<file path="src/rtl/osd_char_writer_if.sv">
// Command and character-RAM write bundle for osd_char_writer.
// A command transfers on a clk edge where cmd_valid && cmd_ready; cmd_ready is a registered
// IDLE decode, and cmd_op/row/col/data only need to be stable on that edge.
interface osd_char_writer_if #(
    parameter int ADDR_WIDTH = 11
);
    logic                  cmd_valid;
    logic                  cmd_ready;
    logic [2:0]            cmd_op;
    logic [4:0]            cmd_row;
    logic [5:0]            cmd_col;
    logic [15:0]           cmd_data;
    logic                  busy;
    logic [ADDR_WIDTH-1:0] wr_addr;
    logic [7:0]            wr_data;
    logic                  wr_en;

    modport master (
        output cmd_valid, cmd_op, cmd_row, cmd_col, cmd_data,
        input  cmd_ready, busy, wr_addr, wr_data, wr_en
    );

    modport slave (
        input  cmd_valid, cmd_op, cmd_row, cmd_col, cmd_data,
        output cmd_ready, busy, wr_addr, wr_data, wr_en
    );
endinterface

</file>
<file path="src/rtl/osd_char_writer.sv">
// Turns print commands (PUTC, HEX8/16, DEC12, FILL_ROW, CLEAR) into one OSD char RAM
// write per clock, with column clipping and a 12-cycle double-dabble for decimals.
module osd_char_writer #(
    parameter int         COLS       = 40,
    parameter int         ROWS       = 30,
    parameter int         ADDR_WIDTH = 11,
    parameter logic [7:0] BLANK_CHAR = 8'h20
) (
    input  logic               clk,
    input  logic               reset_n,
    osd_char_writer_if.slave   bus,
    output logic [1:0]         dbg_state
);
    typedef enum logic [1:0] {S_IDLE, S_EMIT, S_CONV, S_CLEAR} state_t;

    localparam logic [2:0] OP_PUTC  = 3'd1;
    localparam logic [2:0] OP_HEX8  = 3'd2;
    localparam logic [2:0] OP_HEX16 = 3'd3;
    localparam logic [2:0] OP_DEC12 = 3'd4;
    localparam logic [2:0] OP_FILL  = 3'd5;
    localparam logic [2:0] OP_CLEAR = 3'd6;

    // One spare bit so a full-screen count never overflows the index.
    localparam int CW = ADDR_WIDTH + 1;
    localparam logic [CW:0] COLS_W = (CW+1)'(COLS);
    localparam logic [CW:0] ROWS_W = (CW+1)'(ROWS);

    state_t                state;
    logic                  ready_q;
    logic                  wr_en_q;
    logic [ADDR_WIDTH-1:0] wr_addr_q;
    logic [7:0]            wr_data_q;
    logic [2:0]            op_q;
    logic [4:0]            row_q;
    logic [5:0]            col_q;
    logic [15:0]           data_q;
    logic [CW-1:0]         idx;
    logic [CW-1:0]         len_q;
    logic [27:0]           dd;
    logic [27:0]           dd_next;
    logic [3:0]            conv_cnt;

    logic [2:0]            s_op;
    logic [4:0]            s_row;
    logic [5:0]            s_col;
    logic [15:0]           s_val;
    logic [CW-1:0]         s_idx;
    logic [15:0]           hex_src;
    logic [15:0]           hex_sh;
    logic [3:0]            nib;
    logic [5:0]            eff_col;
    logic [CW:0]           col_sum;
    logic [CW:0]           row_ext;
    logic [7:0]            c_char;
    logic                  c_we;
    logic [ADDR_WIDTH-1:0] c_addr;

    function automatic logic [CW-1:0] len_of(input logic [2:0] op);
        case (op)
            OP_PUTC:            len_of = CW'(1);
            OP_HEX8:            len_of = CW'(2);
            OP_HEX16, OP_DEC12: len_of = CW'(4);
            OP_FILL:            len_of = CW'(COLS);
            OP_CLEAR:           len_of = CW'(COLS * ROWS);
            default:            len_of = '0;
        endcase
    endfunction

    // Double-dabble step: BCD digits live in dd[27:12], the binary value shifts out of dd[11:0].
    always_comb begin
        dd_next = dd;
        for (int d = 0; d < 4; d++) begin
            if (dd[12+4*d +: 4] >= 4'd5) dd_next[12+4*d +: 4] = dd[12+4*d +: 4] + 4'd3;
        end
        dd_next = {dd_next[26:0], 1'b0};
    end

    // Character generator: in IDLE it works on the live command so the first write can be
    // registered on the acceptance edge; otherwise it works on the latched command.
    always_comb begin
        s_op    = (state == S_IDLE) ? bus.cmd_op  : op_q;
        s_row   = (state == S_IDLE) ? bus.cmd_row : row_q;
        s_col   = (state == S_IDLE) ? bus.cmd_col : col_q;
        s_idx   = (state == S_IDLE || state == S_CONV) ? '0 : idx;
        s_val   = data_q;
        if (state == S_IDLE)          s_val = bus.cmd_data;
        else if (op_q == OP_DEC12)    s_val = (state == S_CONV) ? dd_next[27:12] : dd[27:12];
        hex_src = (s_op == OP_HEX8) ? {s_val[7:0], 8'h00} : s_val;
        hex_sh  = hex_src << {s_idx[1:0], 2'b00};
        nib     = hex_sh[15:12];
        case (s_op)
            OP_HEX8, OP_HEX16: c_char = (nib < 4'd10) ? 8'h30 + {4'h0, nib} : 8'h37 + {4'h0, nib};
            OP_DEC12:          c_char = 8'h30 + {4'h0, nib};
            OP_CLEAR:          c_char = BLANK_CHAR;
            default:           c_char = s_val[7:0];
        endcase
        eff_col = (s_op == OP_FILL) ? 6'd0 : s_col;
        col_sum = (CW+1)'(eff_col) + (CW+1)'(s_idx);
        row_ext = (CW+1)'(s_row);
        c_we    = (s_op == OP_CLEAR) || ((row_ext < ROWS_W) && (col_sum < COLS_W));
        c_addr  = (s_op == OP_CLEAR) ? ADDR_WIDTH'(s_idx)
                                     : ADDR_WIDTH'(row_ext * COLS_W + col_sum);
    end

    always_ff @(posedge clk or negedge reset_n) begin
        if (!reset_n) begin
            state     <= S_IDLE;
            ready_q   <= 1'b1;
            wr_en_q   <= 1'b0;
            wr_addr_q <= '0;
            wr_data_q <= '0;
            op_q      <= '0;
            row_q     <= '0;
            col_q     <= '0;
            data_q    <= '0;
            idx       <= '0;
            len_q     <= '0;
            dd        <= '0;
            conv_cnt  <= '0;
        end else begin
            wr_en_q <= 1'b0;
            case (state)
                S_IDLE: begin
                    if (bus.cmd_valid && ready_q) begin
                        op_q   <= bus.cmd_op;
                        row_q  <= bus.cmd_row;
                        col_q  <= bus.cmd_col;
                        data_q <= bus.cmd_data;
                        len_q  <= len_of(bus.cmd_op);
                        idx    <= CW'(1);
                        case (bus.cmd_op)
                            OP_PUTC, OP_HEX8, OP_HEX16, OP_FILL, OP_CLEAR: begin
                                state     <= (bus.cmd_op == OP_CLEAR) ? S_CLEAR : S_EMIT;
                                ready_q   <= 1'b0;
                                wr_en_q   <= c_we;
                                wr_addr_q <= c_addr;
                                wr_data_q <= c_char;
                            end
                            OP_DEC12: begin
                                state    <= S_CONV;
                                ready_q  <= 1'b0;
                                idx      <= '0;
                                dd       <= {16'h0000, bus.cmd_data[11:0]};
                                conv_cnt <= '0;
                            end
                            default: ;
                        endcase
                    end
                end
                S_CONV: begin
                    dd       <= dd_next;
                    conv_cnt <= conv_cnt + 4'd1;
                    // The last step's result is consumed directly so the first digit has no gap.
                    if (conv_cnt == 4'd11) begin
                        state     <= S_EMIT;
                        idx       <= CW'(1);
                        wr_en_q   <= c_we;
                        wr_addr_q <= c_addr;
                        wr_data_q <= c_char;
                    end
                end
                S_EMIT, S_CLEAR: begin
                    if (idx == len_q) begin
                        state   <= S_IDLE;
                        ready_q <= 1'b1;
                    end else begin
                        wr_en_q   <= c_we;
                        wr_addr_q <= c_addr;
                        wr_data_q <= c_char;
                        idx       <= idx + CW'(1);
                    end
                end
                default: begin
                    state   <= S_IDLE;
                    ready_q <= 1'b1;
                end
            endcase
        end
    end

    assign bus.cmd_ready = ready_q;
    assign bus.busy      = ~ready_q;
    assign bus.wr_en     = wr_en_q;
    assign bus.wr_addr   = wr_addr_q;
    assign bus.wr_data   = wr_data_q;
    assign dbg_state     = state;
endmodule

</file>
<file path="src/flat_wrapper.sv">
// flat-port wrapper written by rule: the top's interface ports become plain ports
module osd_char_writer_flat 
#(
    parameter int         COLS       = 40,
    parameter int         ROWS       = 30,
    parameter int         ADDR_WIDTH = 11,
    parameter logic [7:0] BLANK_CHAR = 8'h20
)
  (clk, reset_n, dbg_state, bus_cmd_valid, bus_cmd_op, bus_cmd_row, bus_cmd_col, bus_cmd_data, bus_cmd_ready, bus_busy, bus_wr_addr, bus_wr_data, bus_wr_en);
  osd_char_writer_if #(.ADDR_WIDTH(ADDR_WIDTH)) bus_i ();
  input  logic clk;
  input  logic reset_n;
  output logic [1:0] dbg_state;
  input wire logic [$bits(bus_i.cmd_valid)-1:0] bus_cmd_valid;
  input wire logic [$bits(bus_i.cmd_op)-1:0] bus_cmd_op;
  input wire logic [$bits(bus_i.cmd_row)-1:0] bus_cmd_row;
  input wire logic [$bits(bus_i.cmd_col)-1:0] bus_cmd_col;
  input wire logic [$bits(bus_i.cmd_data)-1:0] bus_cmd_data;
  output wire logic [$bits(bus_i.cmd_ready)-1:0] bus_cmd_ready;
  output wire logic [$bits(bus_i.busy)-1:0] bus_busy;
  output wire logic [$bits(bus_i.wr_addr)-1:0] bus_wr_addr;
  output wire logic [$bits(bus_i.wr_data)-1:0] bus_wr_data;
  output wire logic [$bits(bus_i.wr_en)-1:0] bus_wr_en;
  assign bus_i.cmd_valid = bus_cmd_valid;
  assign bus_i.cmd_op = bus_cmd_op;
  assign bus_i.cmd_row = bus_cmd_row;
  assign bus_i.cmd_col = bus_cmd_col;
  assign bus_i.cmd_data = bus_cmd_data;
  assign bus_cmd_ready = bus_i.cmd_ready;
  assign bus_busy = bus_i.busy;
  assign bus_wr_addr = bus_i.wr_addr;
  assign bus_wr_data = bus_i.wr_data;
  assign bus_wr_en = bus_i.wr_en;
  osd_char_writer #(.COLS(COLS), .ROWS(ROWS), .ADDR_WIDTH(ADDR_WIDTH), .BLANK_CHAR(BLANK_CHAR)) u_core (.clk(clk), .reset_n(reset_n), .bus(bus_i), .dbg_state(dbg_state));
endmodule
</file>
<file path="config.mk">
export PLATFORM = ihp-sg13g2
export DESIGN_NAME = osd_char_writer_flat
export DESIGN_NICKNAME = d
export VERILOG_FILES = /design/src/rtl/osd_char_writer_if.sv /design/src/rtl/osd_char_writer.sv /design/src/flat_wrapper.sv
export SDC_FILE = /design/constraint.sdc
export NUM_CORES = 1
export LEC_CHECK = 0
export ABC_AREA = 1
export BUFFER_PORTS_ARGS = -buffer_cell sg13g2_buf_4
export CAP_MARGIN = 10
export CORE_MARGIN = 20
export CORE_UTILIZATION = 60
export DETAILED_ROUTE_END_ITERATION = 8
export GPL_ROUTABILITY_DRIVEN = 0
export PLACE_DENSITY_LB_ADDON = 0.25
export SYNTH_ARGS = -nofsm -noshare
export SYNTH_HDL_FRONTEND = slang
export SYNTH_SLANG_ARGS = --single-unit
</file>
<file path="constraint.sdc">
create_clock -name clk -period 2.55 [get_ports clk]
set_input_delay 0.3825 -clock clk [delete_from_list [all_inputs] [get_ports clk]]
set_output_delay 0.3825 -clock clk [all_outputs]
set_load 0.005 [all_outputs]
</file>
# Yosys cells after proc, flatten, opt, wreduce, memory -nomap -nowiden

Index checks and enable logic that the tools add are counted.

Flip-flop bits (word level): 109
Word-level logic and storage cells: 129
Input bits: 33

Shifts and indexed selects: 1
Eq/ne operators: 25
Add/subtract/negate cells: 10
Bitwise operators: 1
Multiplexer cells: 53
$lt $le $gt $ge: 7
Reductions and logical operators: 18
$mul: 1

Operators with widths:

| cell                                                                                | count |
|---|---|
| 16-bit 2-to-1 mux                                                                   | 4 |
| 28-bit 2-to-1 mux                                                                   | 2 |
| 28-bit case mux with 2 select lines                                                 | 1 |
| 11-bit 2-to-1 mux                                                                   | 5 |
| 11-bit case mux with 5 select lines                                                 | 1 |
| 12-bit 2-to-1 mux                                                                   | 4 |
| 8-bit case mux with 3 select lines                                                  | 2 |
| 8-bit 2-to-1 mux                                                                    | 5 |
| 12-bit case mux with 3 select lines                                                 | 1 |
| 11-bit case mux with 3 select lines                                                 | 1 |
| 3-bit equality test, second input constant                                          | 7 |
| 4-bit 2-to-1 mux                                                                    | 5 |
| 4-bit by 3-bit greater-or-equal comparator with 1-bit output, second input constant | 4 |
| 16-bit by 4-bit left shift with 16-bit output                                       | 1 |
| 6-bit by 4-bit adder with 7-bit output, first input constant                        | 2 |
| 6-bit by 12-bit adder with 13-bit output                                            | 1 |
| 13-bit by 6-bit < comparator with 1-bit output, second input constant               | 1 |
| 12-bit by 1-bit adder with 12-bit output, second input constant                     | 1 |
| 4-bit by 2-bit adder with 4-bit output, second input constant                       | 3 |
| 12-bit equality test                                                                | 1 |
| 3-bit by 2-bit equality test with 1-bit output, second input constant               | 4 |
| 6-bit 2-to-1 mux                                                                    | 2 |
| 2-bit inequality test, second input constant                                        | 6 |
| 4-bit AND reduction                                                                 | 3 |
| 31 further kinds                                                                    | 49 |

# Longest topological paths before layout

Gate-level depths: netlist of run 1.

Depth after elaboration: 13
Depth in mapped cells: 33
Gate-level depth less buffers: 32

# Worst setup path before layout of run 1

OpenSTA, ideal clock, no wires.

Kind: input port to flip-flop
Start: input port bus_cmd_op[1]
End: register u_core.wr_addr_q[9], in the netlist u_core.bus.wr_addr[9]
Stages on the path: 27
Setup time: 130 ps
Required time: 2420 ps
Data arrival time: 2174 ps
Path buffers: 1
Slack: 246 ps
Cells stage by stage: inv_1 > nor3_2 > nor2_2 > nand3_1 > buf_4 > nand3_1 > nor2b_2 > nand2_2 > nand2_2 > nand2_2 > nand2_2 > nand2_2 > nand2_2 > nand2_2 > nand2_2 > nand2_2 > nor2_2 > inv_4 > nand2_2 > nand3_1 > nor2b_2 > nand2_2 > nand2_2 > xnor2_1 > nand2_1 > nand3_1 > o21ai_1

Word-level cells in the longest chain between the ends: 9
Elaborated cells on any way between the ends: 20

Ends and longest elaborated chain:

| element                                  | line                   | RTL |
|---|---|---|
| from (decl)                              | flat_wrapper.sv:15     | `input wire logic [$bits(bus_i.cmd_op)-1:0] bus_cmd_op;` |
| 3-bit 2-to-1 mux                         | osd_char_writer.sv:81  | `s_op = (state == S_IDLE) ? bus.cmd_op : op_q;` |
| 3-bit equality test                      | osd_char_writer.sv:97  | `eff_col = (s_op == OP_FILL) ? 6'd0 : s_col;` |
| 6-bit 2-to-1 mux                         | osd_char_writer.sv:97  |  |
| 6-bit by 12-bit adder with 13-bit output | osd_char_writer.sv:98  | `col_sum = (CW+1)'(eff_col) + (CW+1)'(s_idx);` |
| 11-bit adder                             | osd_char_writer.sv:102 | `: ADDR_WIDTH'(row_ext * COLS_W + col_sum);` |
| 11-bit 2-to-1 mux                        | osd_char_writer.sv:101 | `c_addr = (s_op == OP_CLEAR) ? ADDR_WIDTH'(s_idx)` |
| 11-bit 2-to-1 mux                        | osd_char_writer.sv:131 | `case (bus.cmd_op)` |
| 11-bit 2-to-1 mux                        | osd_char_writer.sv:124 | `if (bus.cmd_valid && ready_q) begin` |
| 11-bit case mux with 3 select lines      | osd_char_writer.sv:122 | `case (state)` |
| to (signal assigned)                     | osd_char_writer.sv:136 | `wr_addr_q <= c_addr;` |
| to (signal assigned)                     | osd_char_writer.sv:158 | `wr_addr_q <= c_addr;` |
| to (signal assigned)                     | osd_char_writer.sv:168 | `wr_addr_q <= c_addr;` |
| to (decl)                                | osd_char_writer.sv:31  | `logic [ADDR_WIDTH-1:0] wr_addr_q;` |

Several ways; a longest one is shown, not always the timed one. The select of a mux whose other input is x is not followed.
A chain may end at the register's enable or synchronous reset.

# Final worst setup path of run 1

Start: register u_core.state[0], in the netlist u_core.dbg_state[0]
End: register u_core.wr_addr_q[9], in the netlist u_core.bus.wr_addr[9]

Word-level cells in the longest chain between the ends: 10
Elaborated cells on any way between the ends: 27

Ends and longest elaborated chain:

| element                                                               | line                   | RTL |
|---|---|---|
| from (decl)                                                           | osd_char_writer.sv:28  | `state_t state;` |
| from (signal assigned)                                                | osd_char_writer.sv:133 | `state <= (bus.cmd_op == OP_CLEAR) ? S_CLEAR : S_EMIT;` |
| parallel branches: the longest is 10 deep, another holds 11-bit adder | --                     |  |

Parallel ways; which one is timed is not known. The select of a mux whose other input is x is not followed.

==> results by group, run 1 <==
Clock tree
  • CTS Buffer Depth: 2
  • Hold buffer count at CTS: 0
  • Htree depth: 4
  • CTS tree: built
  • Sinks on Clock Net: between 100 and 150
  • Worst-Skew Late Latency: roughly 0.34 ns
  • Number of CTS-inserted buffers: 17
  • Clk slew on worst S/H paths: ~0.04 ns
  • Clk root buf: buf_4

Timing
  • Total negative slack: 0 ns
  • Worst slew pin tran: roughly 0.32 ns
  • Max-fanout violation count: 1
  • Tcrit/Tclk final: 0.991
  • Final worst path period need: approximately 2.5 ns
  • Pins Over Slew Limit: 0
  • Final hold vios: 0
  • Unrepaired setup endpoints after global routing: true
  • Max Clock Freq: slightly below 400 MHz
  • Clock Skew: ~0.0077 ns
  • Slew HR: 0.874
  • Final setup fails: 0

Route
  • DR WL/cell: roughly 24 um
  • Detailed-route via count: between 6000 and 7000
  • Initial DRC Count: ~370
  • Vias/cell: 6.26
  • ANT nets after route: 0
  • Number of remaining DRC errors: 0
  • Total Wirelength: about 23000 um
  • Drt pass-1 iters: 4

Logic synthesis
  • Mapped Area: about 0.011 mm^2
  • Mean Syn Cell Area: about 14 um^2
  • Syn nets: roughly 860
  • Post-synthesis instance total: between 800 and 900
  • Yosys warning total: 1
  • Synth Register Bits: 103
  • Seq/Total Area, Yosys: 0.444
  • Yosys cell types: 30

Floorplan
  • DIE AREA: approximately 0.032 mm^2
  • Die Y-Extent: roughly 180 um
  • Tapcells: 0
  • FP Rows: 35
  • Initial Util: 0.625
  • Core ar.: about 0.018 mm^2
  • IO Pins: between 50 and 60
  • Chip width: approximately 180 um

Worst setup path
  • Worst EP required: roughly 2.8 ns
  • Data arrival, critical path: about 2.7 ns
  • Most frequent CP cell: nand2_2
  • CP peak stage delay: roughly 0.23 ns
  • CP max FO: 7
  • CP Capture Type: flop
  • CP Class: reg2reg
  • Slowest CP cell: dfrbpq_2
  • Startpoint Class: flop

Cells and area
  • Final Util: 0.719
  • Fill count: about 830
  • # nets final: 1000
  • Layout area overhead: 15.1%
  • Ant diodes: 0
  • Share of post-route cells with drive strength above 1: 0.123

Power
  • Leak: ~400 nW
  • Total chip power: between 3 and 4 mW
  • Worst vdd rail ir drop: 0.00638 V
  • Pwr Density: between 200 and 250 mW/mm^2

Global routing
  • GRT overflow: 0
  • First-pass GRT wire length: between 30000 and 40000 um
  • GR Util All Layers: 0.0988
  • Vias in the first global route: approximately 5900
  • Initial antenna violation count: 0
  • Largest net degree at the start of global routing: 17

Flow run
  • Total of max-cap violations: 0

Place
  • IO Port Bufs: 56
  • DP HPWL: 18500 um

Outcome
  • Failing checks: max-fanout violations
  • Status: finished, violations left

Worst hold path
  • Worst Hold Class: in2reg
==> sequential cells by signal, indices dropped and copies added, names as in the netlist, 3 cells and up <==
| register | cells |
|---|---|
| u_core.bus.wr_addr | 11 |
| u_core.bus.wr_data | 8 |
| u_core.col_q | 6 |
| u_core.conv_cnt | 4 |
| u_core.data_q | 16 |
| u_core.dd | 28 |
| u_core.idx | 12 |
| u_core.len_q | 6 |
| u_core.op_q | 3 |
| u_core.row_q | 5 |
==> path summary, 6_finish.rpt <==
kind / end / depth (start not counted) / slack (ns) / startpoint
worst max-delay path: u_core.bus.wr_addr[9]$_DFFE_PN0P_ / 30 / 0.02 / u_core.dbg_state[0]$_DFFE_PN0P_
worst min-delay path: u_core.data_q[4]$_DFFE_PN0P_ / 3 / 0.21 / bus_cmd_data[4]
worst max register to register: u_core.bus.wr_addr[9]$_DFFE_PN0P_ / 30 / 0.02 / u_core.dbg_state[0]$_DFFE_PN0P_
worst min register to register: u_core.dd[6]$_DFFE_PN0P_ / 2 / 0.29 / u_core.dd[6]$_DFFE_PN0P_
max in group asynchronous: u_core.conv_cnt[1]$_DFFE_PN0P_ / 4 / 1.58 / reset_n
min in group asynchronous: u_core.dbg_state[1]$_DFFE_PN0P_ / 1 / 0.26 / reset_n
==> worst max-delay path: cells and delay by family, from the launching register on <==
family	cells	cell delay, ns
compound gates	2	0.24
simple gates	24	1.62
xor+xnor	1	0.10
flops	1	0.23
buf+inv	3	0.19
==> metrics by stage <==
stage / hold slack [ns] / cell area, um^2 / setup slack, ns / cells
after floorplan: 0.265 / 11400 / 0.246 / 829
after global placement: 0.276 / 12400 / 0.0498 / 925
after detailed placement: 0.284 / 12400 / -0.0665 / 925
after CTS: 0.197 / 12900 / 0.000999 / 954
after global routing: 0.179 / 13100 / -0.175 / 974
final: 0.205 / 13100 / 0.0235 / 974
==> cells in the final DEF (no fill, tap or decap), types with 22 or more instances in the layout <==
cell / n
nand2_1: 125
inv_1: 121
o21ai_1: 121
dfrbpq_1: 101
buf_1: 89
a21oi_1: 65
nor2_1: 60
buf_4: 58
nand3_1: 37
a22oi_1: 25
nand2_2: 23
nand2b_1: 22
==> metal layers <==
| layer | global-route usage | wire, um |
|---|---|---|
| Metal2 | 0.238 | 11500 |
| Metal4 | 0.00159 | 995 |
| Metal3 | 0.164 | 10700 |
| Metal5 | 0 | 8 |
==> cells in the mapped netlist, drive strengths merged <==
cell type,number,area (um^2)
nor2,65,490
a21o,15,191
and2,4,36.3
o21ai,121,1100
nand2,148,1150
nand3,37,336
inv,115,637
a21oi,68,622
xnor2,16,232
nor4,1,10.9
a221oi,4,58.1
nand3b,2,25.4
dfrbpq,103,5050
buf,33,288
xor2,11,160
nand2b,22,200
nand4,6,65.3
nor3,7,70.8
a22oi,25,271
nor2b,12,116
mux2,14,254
==> cells by family (layout without fill, tap and decap cells) <==
kind of cell | count (synthesis) | after routing | share of synthesized area
xor gates and xnor gates | 27 | 27 | 0.0345
buffers and inverters | 148 | 293 | 0.0815
AOI/OAI and AO/OA | 233 | 233 | 0.197
DFF | 103 | 103 | 0.444
muxes | 14 | 14 | 0.0224
and+or+nand+nor | 304 | 304 | 0.220
==> layout make-up <==
cell class                      instances  area (um^2)  area share
Inverter                              115          639      0.0489
Multi-Input combinational cell        578         5410       0.414
Timing Repair Buffer                  152         1530       0.117
Clock buffer                           17          392      0.0300
Sequential cell                       103         5050       0.386
Clock inverter                          9         49.0     0.00375
==> where the power goes <==
| part | switching (mW) | total [mW] | internal (mW) |
|---|---|---|---|
| Clock | 0.404 | 0.889 | 0.485 |
| Sequential | 0 | 2.10 | 2.10 |
| Combinational | 0.0425 | 0.0747 | 0.0321 |
==> timing repair <==
item | 4_1_cts | 5_1_grt
pin swaps | 3 | 12
setup endpoints to repair | 2 | 4
resized for setup | 3 | 9
setup buffers | 3 | 20
Power figures use the tool's default switching activity.
==> run 2, diff against run 1 <==
--- a/config.mk
+++ b/config.mk
@@ -12,6 +12,7 @@
 export CORE_UTILIZATION = 60
 export DETAILED_ROUTE_END_ITERATION = 8
 export GPL_ROUTABILITY_DRIVEN = 0
+export MAX_ROUTING_LAYER = Metal4
 export PLACE_DENSITY_LB_ADDON = 0.25
 export SYNTH_ARGS = -nofsm -noshare
 export SYNTH_HDL_FRONTEND = slang
==> run 2 against run 1 <==
- the run ends with max-fanout violations, negative setup slack unresolved
- wire length is essentially flat
- worst setup slack lost 0.025 ns
- worst hold slack gained 0.00055 ns
- highest routed layer is now Metal4
==> results by group, run 2 (synthesis results as in run 1) <==
Route
  • Vias/cell: 6.27 (about the same)
  • Wire length on Metal2: 11400 um (-1.1%)
  • Detailed-route via count: 6106 (+0.066%)
  • DR WL/cell: 23.9 um (about the same)
  • Number of remaining DRC errors: 0 (unchanged)
  • Metal4 wire len: 1100 um (+11%)
  • Metal3 wire length: 10800 um (+0.27%)
  • Drt pass-1 iters: 5 (+1)
  • ANT nets after route: 0 (unchanged)
  • Initial DRC Count: 355 (-5.1%)
  • Total Wirelength: 23200 um (about the same)

Floorplan
  • Die Y-Extent: 178 um (unchanged)
  • IO Pins: 57 (unchanged)
  • Tapcells: 0 (unchanged)
  • Initial Util: 0.625 (unchanged)
  • Core ar.: 0.0182 mm^2 (unchanged)
  • DIE AREA: 0.0315 mm^2 (unchanged)
  • FP Rows: 35 (unchanged)
  • Chip width: 178 um (unchanged)

Timing
  • Setup WS post-layout: -0.00201 ns (-0.0255 ns)
  • Slew HR: 0.869 (-0.00436)
  • Worst slew pin tran: 0.328 ns (+0.0109 ns)
  • Unrepaired setup endpoints after global routing: true
  • Max Clock Freq: 392 MHz (-1.0%)
  • Max-fanout violation count: 1 (unchanged)
  • Final setup fails: 1 (+1)
  • Total negative slack: -0.00201 ns (-0.00201 ns)
  • Tcrit/Tclk final: 1.00 (+0.00999)
  • Final worst path period need: 2.55 ns (+0.0255 ns)
  • Final hold vios: 0 (unchanged)
  • Clock Skew: 0.00795 ns (+0.000211 ns)
  • Pins Over Slew Limit: 0 (unchanged)

Worst setup path
  • Worst EP required: 2.76 ns (about the same)
  • Startpoint Class: flop
  • Most frequent CP cell: nand2_2
  • Worst reg-to-reg path cell count: 29 (-3.3%)
  • CP max FO: 7 (unchanged)
  • CP Class: reg2reg
  • Slowest CP cell: dfrbpq_2
  • CP Capture Type: flop
  • CP peak stage delay: 0.23 ns (about the same)
  • Critical R2R Launch: u_core.dbg_state[0]$_DFFE_PN0P_
  • Reg2reg setup slack: -0.002 ns (-0.03 ns)
  • Data arrival, critical path: 2.76 ns (+0.02 ns)
  • Reg2reg end: u_core.bus.wr_addr[9]$_DFFE_PN0P_

Worst hold path
  • Worst Hold Class: in2reg
  • Hold path cells: 3 (unchanged)
  • Hold Path End: u_core.data_q[4]$_DFFE_PN0P_
  • Hold Crit Start: bus_cmd_data[4]

Power
  • Leak: 400 nW (-0.27%)
  • Pwr Density: 234 mW/mm^2 (-0.14%)
  • Total chip power: 3.06 mW (about the same)
  • Worst vdd rail ir drop: 0.00638 V (about the same)

Place
  • DP HPWL: 18500 um (unchanged)
  • IO Port Bufs: 56 (unchanged)
  • Post-Place Cells: 925 (unchanged)
  • Placed inst area: 0.0124 mm^2 (unchanged)

Cells and area
  • Top reg by flops: u_core.dd
  • Final instance area: 0.0131 mm^2 (+0.12%)
  • Max FFs per register: 28 (unchanged)
  • Largest registers: u_core.dd x28, u_core.data_q x16, u_core.idx x12
  • Most frequent cells in the layout: nand2_1 (125), inv_1 (121), o21ai_1 (121)
  • Layout area overhead: 15.2%
  • Ant diodes: 0 (unchanged)
  • Share of post-route cells with drive strength above 1: 0.124 (+0.00103)
  • Fill count: 828 (+0.24%)
  • # nets final: 1000 (unchanged)
  • Commonest non-fill, non-tap cell in the layout: nand2_1
  • Fin cells: 974 (unchanged)

Outcome
  • Status: finished, violations left
  • Failing checks: max-fanout violations, negative setup slack

Global routing
  • First-pass GRT wire length: 36300 um (+0.24%)
  • Largest net degree at the start of global routing: 17 (unchanged)
  • Vias in the first global route: 5926 (+0.53%)
  • Initial antenna violation count: 0 (unchanged)
  • GRT overflow: 0 (unchanged)
  • GR Util All Layers: 0.137 (+0.0383)

Clock tree
  • Clk slew on worst S/H paths: 0.04 ns (about the same)
  • Htree depth: 4 (unchanged)
  • CTS Buffer Depth: 2 (unchanged)
  • CTS tree: built
  • Clk root buf: buf_4
  • Sinks on Clock Net: 103 (unchanged)
  • Worst-Skew Late Latency: 0.34 ns (about the same)
  • Number of CTS-inserted buffers: 17 (unchanged)

Flow run
  • Total of max-cap violations: 0 (unchanged)
==> run 2: cell type report <==
cell class                      instances  area [um^2]  share of cell area
Multi-Input combinational cell        578         5410               0.414
Sequential cell                       103         5050               0.386
Clock inverter                          9         49.0             0.00374
Timing Repair Buffer                  152         1540               0.118
Clock buffer                           17          392              0.0300
Inverter                              115          639              0.0488
==> run 2: metal layers <==
layer / vias up / part of all wire / GRT usage
Metal1: 3090 / - / -
Metal2: 2772 / 0.49 / 0.235
Metal3: 244 / 0.46 / 0.166
Metal4: 0 / 0.047 / 0.00159
Metal5: - / 0 / -
==> run 2: critical path: cells and delay by family, from the launching register on <==
kind | cells | cell delay (ns)
AND/OR/NAND/NOR | 25 | 1.80
flip-flops | 1 | 0.23
XOR/XNOR | 1 | 0.10
buffers and inverters | 2 | 0.24
AO/OA/AOI/OAI | 1 | 0.05
==> run 2: repair_timing <==
action,4_1_cts,5_1_grt
resized for setup,3,11
hold buffers,0,0
endpoints found under the setup margin,2,4
setup buffers,3,20
pin swaps,3,13
endpoints found under the hold margin,0,0
==> run 2: worst max-delay path by stage <==
| stage | startpoint | to | slack [ns] |
|---|---|---|---|
| global route | u_core.dbg_state[1]$_DFFE_PN0P_ | u_core.bus.wr_addr[10]$_DFFE_PN0P_ | -0.19 |
| CTS | u_core.dbg_state[1]$_DFFE_PN0P_ | u_core.bus.wr_addr[10]$_DFFE_PN0P_ | 0.001 |
| global placement | bus_cmd_op[1] | u_core.bus.wr_addr[10]$_DFFE_PN0P_ | 0.05 |
| finish | u_core.dbg_state[0]$_DFFE_PN0P_ | u_core.bus.wr_addr[9]$_DFFE_PN0P_ | -0.002 |
| floorplan | bus_cmd_op[1] | u_core.bus.wr_addr[9]$_DFFE_PN0P_ | 0.25 |
| detailed placement | bus_cmd_op[1] | u_core.bus.wr_addr[10]$_DFFE_PN0P_ | -0.07 |
==> run 2: power breakdown <==
group | switching (mW) | total, mW | internal (mW)
sequential | 0 | 2.10 | 2.10
clock | 0.404 | 0.889 | 0.485
combinational | 0.0422 | 0.0743 | 0.0321
total | 0.446 | 3.06 | 2.62
==> run 2: stage by stage <==
stage | setup WS [ns] | hold slack [ns] | utilization
after floorplan | 0.246 | 0.265 | -
after global placement | 0.0498 | 0.276 | 0.684
after detailed placement | -0.0665 | 0.284 | 0.684
after CTS | 0.000999 | 0.197 | 0.710
after global routing | -0.186 | 0.173 | 0.720
final | -0.00201 | 0.206 | 0.720
==> run 3, diff against run 2 <==
--- a/config.mk
+++ b/config.mk
@@ -9,11 +9,12 @@
 export BUFFER_PORTS_ARGS = -buffer_cell sg13g2_buf_4
 export CAP_MARGIN = 10
 export CORE_MARGIN = 20
-export CORE_UTILIZATION = 60
+export CORE_UTILIZATION = 54
 export DETAILED_ROUTE_END_ITERATION = 8
 export GPL_ROUTABILITY_DRIVEN = 0
 export MAX_ROUTING_LAYER = Metal4
-export PLACE_DENSITY_LB_ADDON = 0.25
+export PLACE_DENSITY = 0.75
+export REMOVE_ABC_BUFFERS = 1
 export SYNTH_ARGS = -nofsm -noshare
 export SYNTH_HDL_FRONTEND = slang
 export SYNTH_SLANG_ARGS = --single-unit
==> constraint.sdc (replaced) <==
create_clock -name clk -period 2.1 [get_ports clk]
set_input_delay 0.315 -clock clk [delete_from_list [all_inputs] [get_ports clk]]
set_output_delay 0.315 -clock clk [all_outputs]
set_load 0.005 [all_outputs]
==> run 3 against run 2 <==
- the run still ends with max-fanout violations, negative setup slack unresolved
- count of clock-buffer cells in the layout stayed put
- utilization down 1.3 points
- wire length is 6.7% higher
- power is 43% higher
- worst setup slack got worse by 0.38 ns
- global-route usage down 0.12 points
- first-iteration DRC count up 26%
- non-clock buffer count grew 96
- sequential share of layout area decreased by 3.3 points
- worst hold slack worse by 0.026 ns
- fmax is 3.0% higher
==> results by group, run 3 (synthesis results as in run 1) <==
Outcome
  • Status: finished, violations left
  • Failing checks: max-fanout violations, negative setup slack

Worst setup path
  • Slowest CP cell: dfrbpq_2
  • Worst reg-to-reg path cell count: 29 (unchanged)
  • CP peak stage delay: 0.23 ns (about the same)
  • Critical R2R Launch: u_core.dbg_state[0]$_DFFE_PN0P_
  • CP Capture Type: flop
  • Worst EP required: 2.28 ns (-0.48 ns)
  • Most frequent CP cell: nand2_2
  • CP max FO: 6 (-1)
  • Data arrival, critical path: 2.66 ns (-0.10 ns)
  • Startpoint Class: flop
  • CP Class: reg2reg
  • Reg2reg setup slack: -0.38 ns (-0.38 ns)
  • Reg2reg end: u_core.bus.wr_addr[10]$_DFFE_PN0P_

Timing
  • Final hold vios: 0 (unchanged)
  • Total negative slack: -1.56 ns (-1.55 ns)
  • Setup WS post-layout: -0.378 ns (-0.376 ns)
  • Unrepaired setup endpoints after global routing: true
  • Pins Over Slew Limit: 0 (unchanged)
  • Worst slew pin tran: 0.279 ns (-0.0492 ns)
  • Slew HR: 0.889 (+0.0196)
  • Max Clock Freq: 404 MHz (+3.0%)
  • Worst hold slack: 0.180 ns (-0.0260 ns)
  • Final worst path period need: 2.48 ns (-0.0745 ns)
  • Tcrit/Tclk final: 1.18 (+0.179)
  • Final setup fails: 6 (+5)
  • Max-fanout violation count: 1 (unchanged)
  • Clock Skew: 0.0164 ns (+0.00841 ns)

Cells and area
  • Layout area overhead: 25.9%
  • Top reg by flops: u_core.dd
  • Share of post-route cells with drive strength above 1: 0.139 (+0.0150)
  • Most frequent cells in the layout: buf_1 (170), nand2_1 (124), inv_1 (121), o21ai_1 (121), dfrbpq_1 (100)
  • Seq. cell area: 0.00505 mm^2 (about the same)
  • Max FFs per register: 28 (unchanged)
  • Final instance area: 0.0143 mm^2 (+9.2%)
  • Area of the multi-input gates: 0.00546 mm^2 (+0.97%)
  • Ant diodes: 0 (unchanged)
  • Fill count: 950 (+15%)
  • Largest registers: u_core.dd x28, u_core.data_q x16, u_core.idx x12
  • # nets final: 1096 (+9.6%)
  • Commonest non-fill, non-tap cell in the layout: buf_1
  • Fin cells: 1070 (+9.9%)

Route
  • Number of remaining DRC errors: 0 (unchanged)
  • Vias/cell: 6.06 (-3.4%)
  • Drt pass-1 iters: 5 (unchanged)
  • ANT nets after route: 0 (unchanged)
  • Initial DRC Count: 446 (+26%)
  • Detailed-route via count: 6481 (+6.1%)
  • Total Wirelength: 24800 um (+6.7%)
  • DR WL/cell: 23.2 um (-2.9%)

Global routing
  • GRT overflow: 0 (unchanged)
  • Largest net degree at the start of global routing: 17 (unchanged)
  • Initial antenna violation count: 0 (unchanged)
  • GR Util All Layers: 0.136 (-0.00120)
  • First-pass GRT wire length: 39300 um (+8.2%)
  • Vias in the first global route: 6364 (+7.4%)

Clock tree
  • Number of CTS-inserted buffers: 17 (unchanged)
  • CTS Buffer Depth: 2 (unchanged)
  • Htree depth: 4 (unchanged)
  • Clk root buf: buf_8
  • Worst-Skew Late Latency: 0.30 ns (-0.04 ns)
  • Hold buffer count at CTS: 0 (unchanged)
  • CTS tree: built
  • Clk slew on worst S/H paths: 0.03 ns (about the same)
  • Sinks on Clock Net: 103 (unchanged)

Power
  • Pwr Density: 307 mW/mm^2 (+31%)
  • Leak: 470 nW (+18%)
  • Worst vdd rail ir drop: 0.0159 V (+150%)

Floorplan
  • IO Pins: 57 (unchanged)
  • Tapcells: 0 (unchanged)
  • Core ar.: 0.0202 mm^2 (+11%)
  • DIE AREA: 0.0342 mm^2 (+8.6%)
  • Initial Util: 0.562 (-0.0633)
  • Chip width: 185 um (+4.2%)
  • FP Rows: 37 (+5.7%)
  • Die Y-Extent: 185 um (+4.2%)

Place
  • Post-Place Cells: 1016 (+9.8%)
  • DP HPWL: 19300 um (+4.5%)
  • IO Port Bufs: 56 (unchanged)
  • Placed inst area: 0.0131 mm^2 (+5.6%)
  • Pre-CTS setup slack: -0.374 ns (-0.308 ns)

Worst hold path
  • Hold Crit Start: bus_cmd_data[10]
  • Hold path cells: 3 (unchanged)
  • Worst Hold Class: in2reg
  • Hold Path End: u_core.data_q[10]$_DFFE_PN0P_

Flow run
  • Total of max-cap violations: 0 (unchanged)
run 3: layer usage:
layer	track usage	wire, um	up-vias
Metal1	-	-	3275
Metal2	0.236	12100	2955
Metal3	0.162	11500	251
Metal4	0.00212	1130	0
Metal5	-	0	-
run 3: final cells by class:
cell class                 count  area share
timing repair buffer         248       0.164
sequential                   103       0.353
multi-input combinational    578       0.382
clock buffer                  17      0.0524
clock inverter                 9     0.00343
inverter                     115      0.0447
run 3: worst max path at each step:
stage,to,from
final,u_core.bus.wr_addr[10]$_DFFE_PN0P_,u_core.dbg_state[0]$_DFFE_PN0P_
after CTS,u_core.bus.wr_addr[9]$_DFFE_PN0P_,u_core.dbg_state[0]$_DFFE_PN0P_
after global placement,u_core.bus.wr_addr[10]$_DFFE_PN0P_,bus_cmd_op[1]
after detailed placement,u_core.bus.wr_addr[9]$_DFFE_PN0P_,bus_cmd_op[1]
after floorplan,u_core.bus.wr_data[1]$_DFFE_PN0P_,u_core.dbg_state[0]$_DFFE_PN0P_
after global routing,u_core.bus.wr_addr[10]$_DFFE_PN0P_,u_core.dbg_state[0]$_DFFE_PN0P_
run 3: worst max-delay path: cells and delay by family, from the launching register on:
family          cells  cell delay (ns)
flops               1             0.23
buf+inv             2             0.20
simple gates       24             1.59
compound gates      3             0.31
run 3: per-stage QoR:
| stage | power, mW | utilization |
|---|---|---|
| 2_1_floorplan | 2.59 | - |
| 3_3_place_gp | 2.67 | 0.649 |
| 3_5_place_dp | 2.67 | 0.649 |
| 4_1_cts | 4.41 | 0.698 |
| 5_1_grt | 4.48 | 0.707 |
| 6_report | 4.39 | 0.707 |
run 3: power breakdown:
part	internal [mW]	total (mW)	switching (mW)
Sequential	2.56	2.56	0
Clock	1.15	1.74	0.586
Combinational	0.0406	0.0924	0.0517
run 3: timing repair:
item                       in CTS  in global routing
setup endpoints to repair       6                 16
gates resized for setup         7                 32
setup buffers                  24                 17
gates cloned                    0                  0
pin swaps                      17                 30
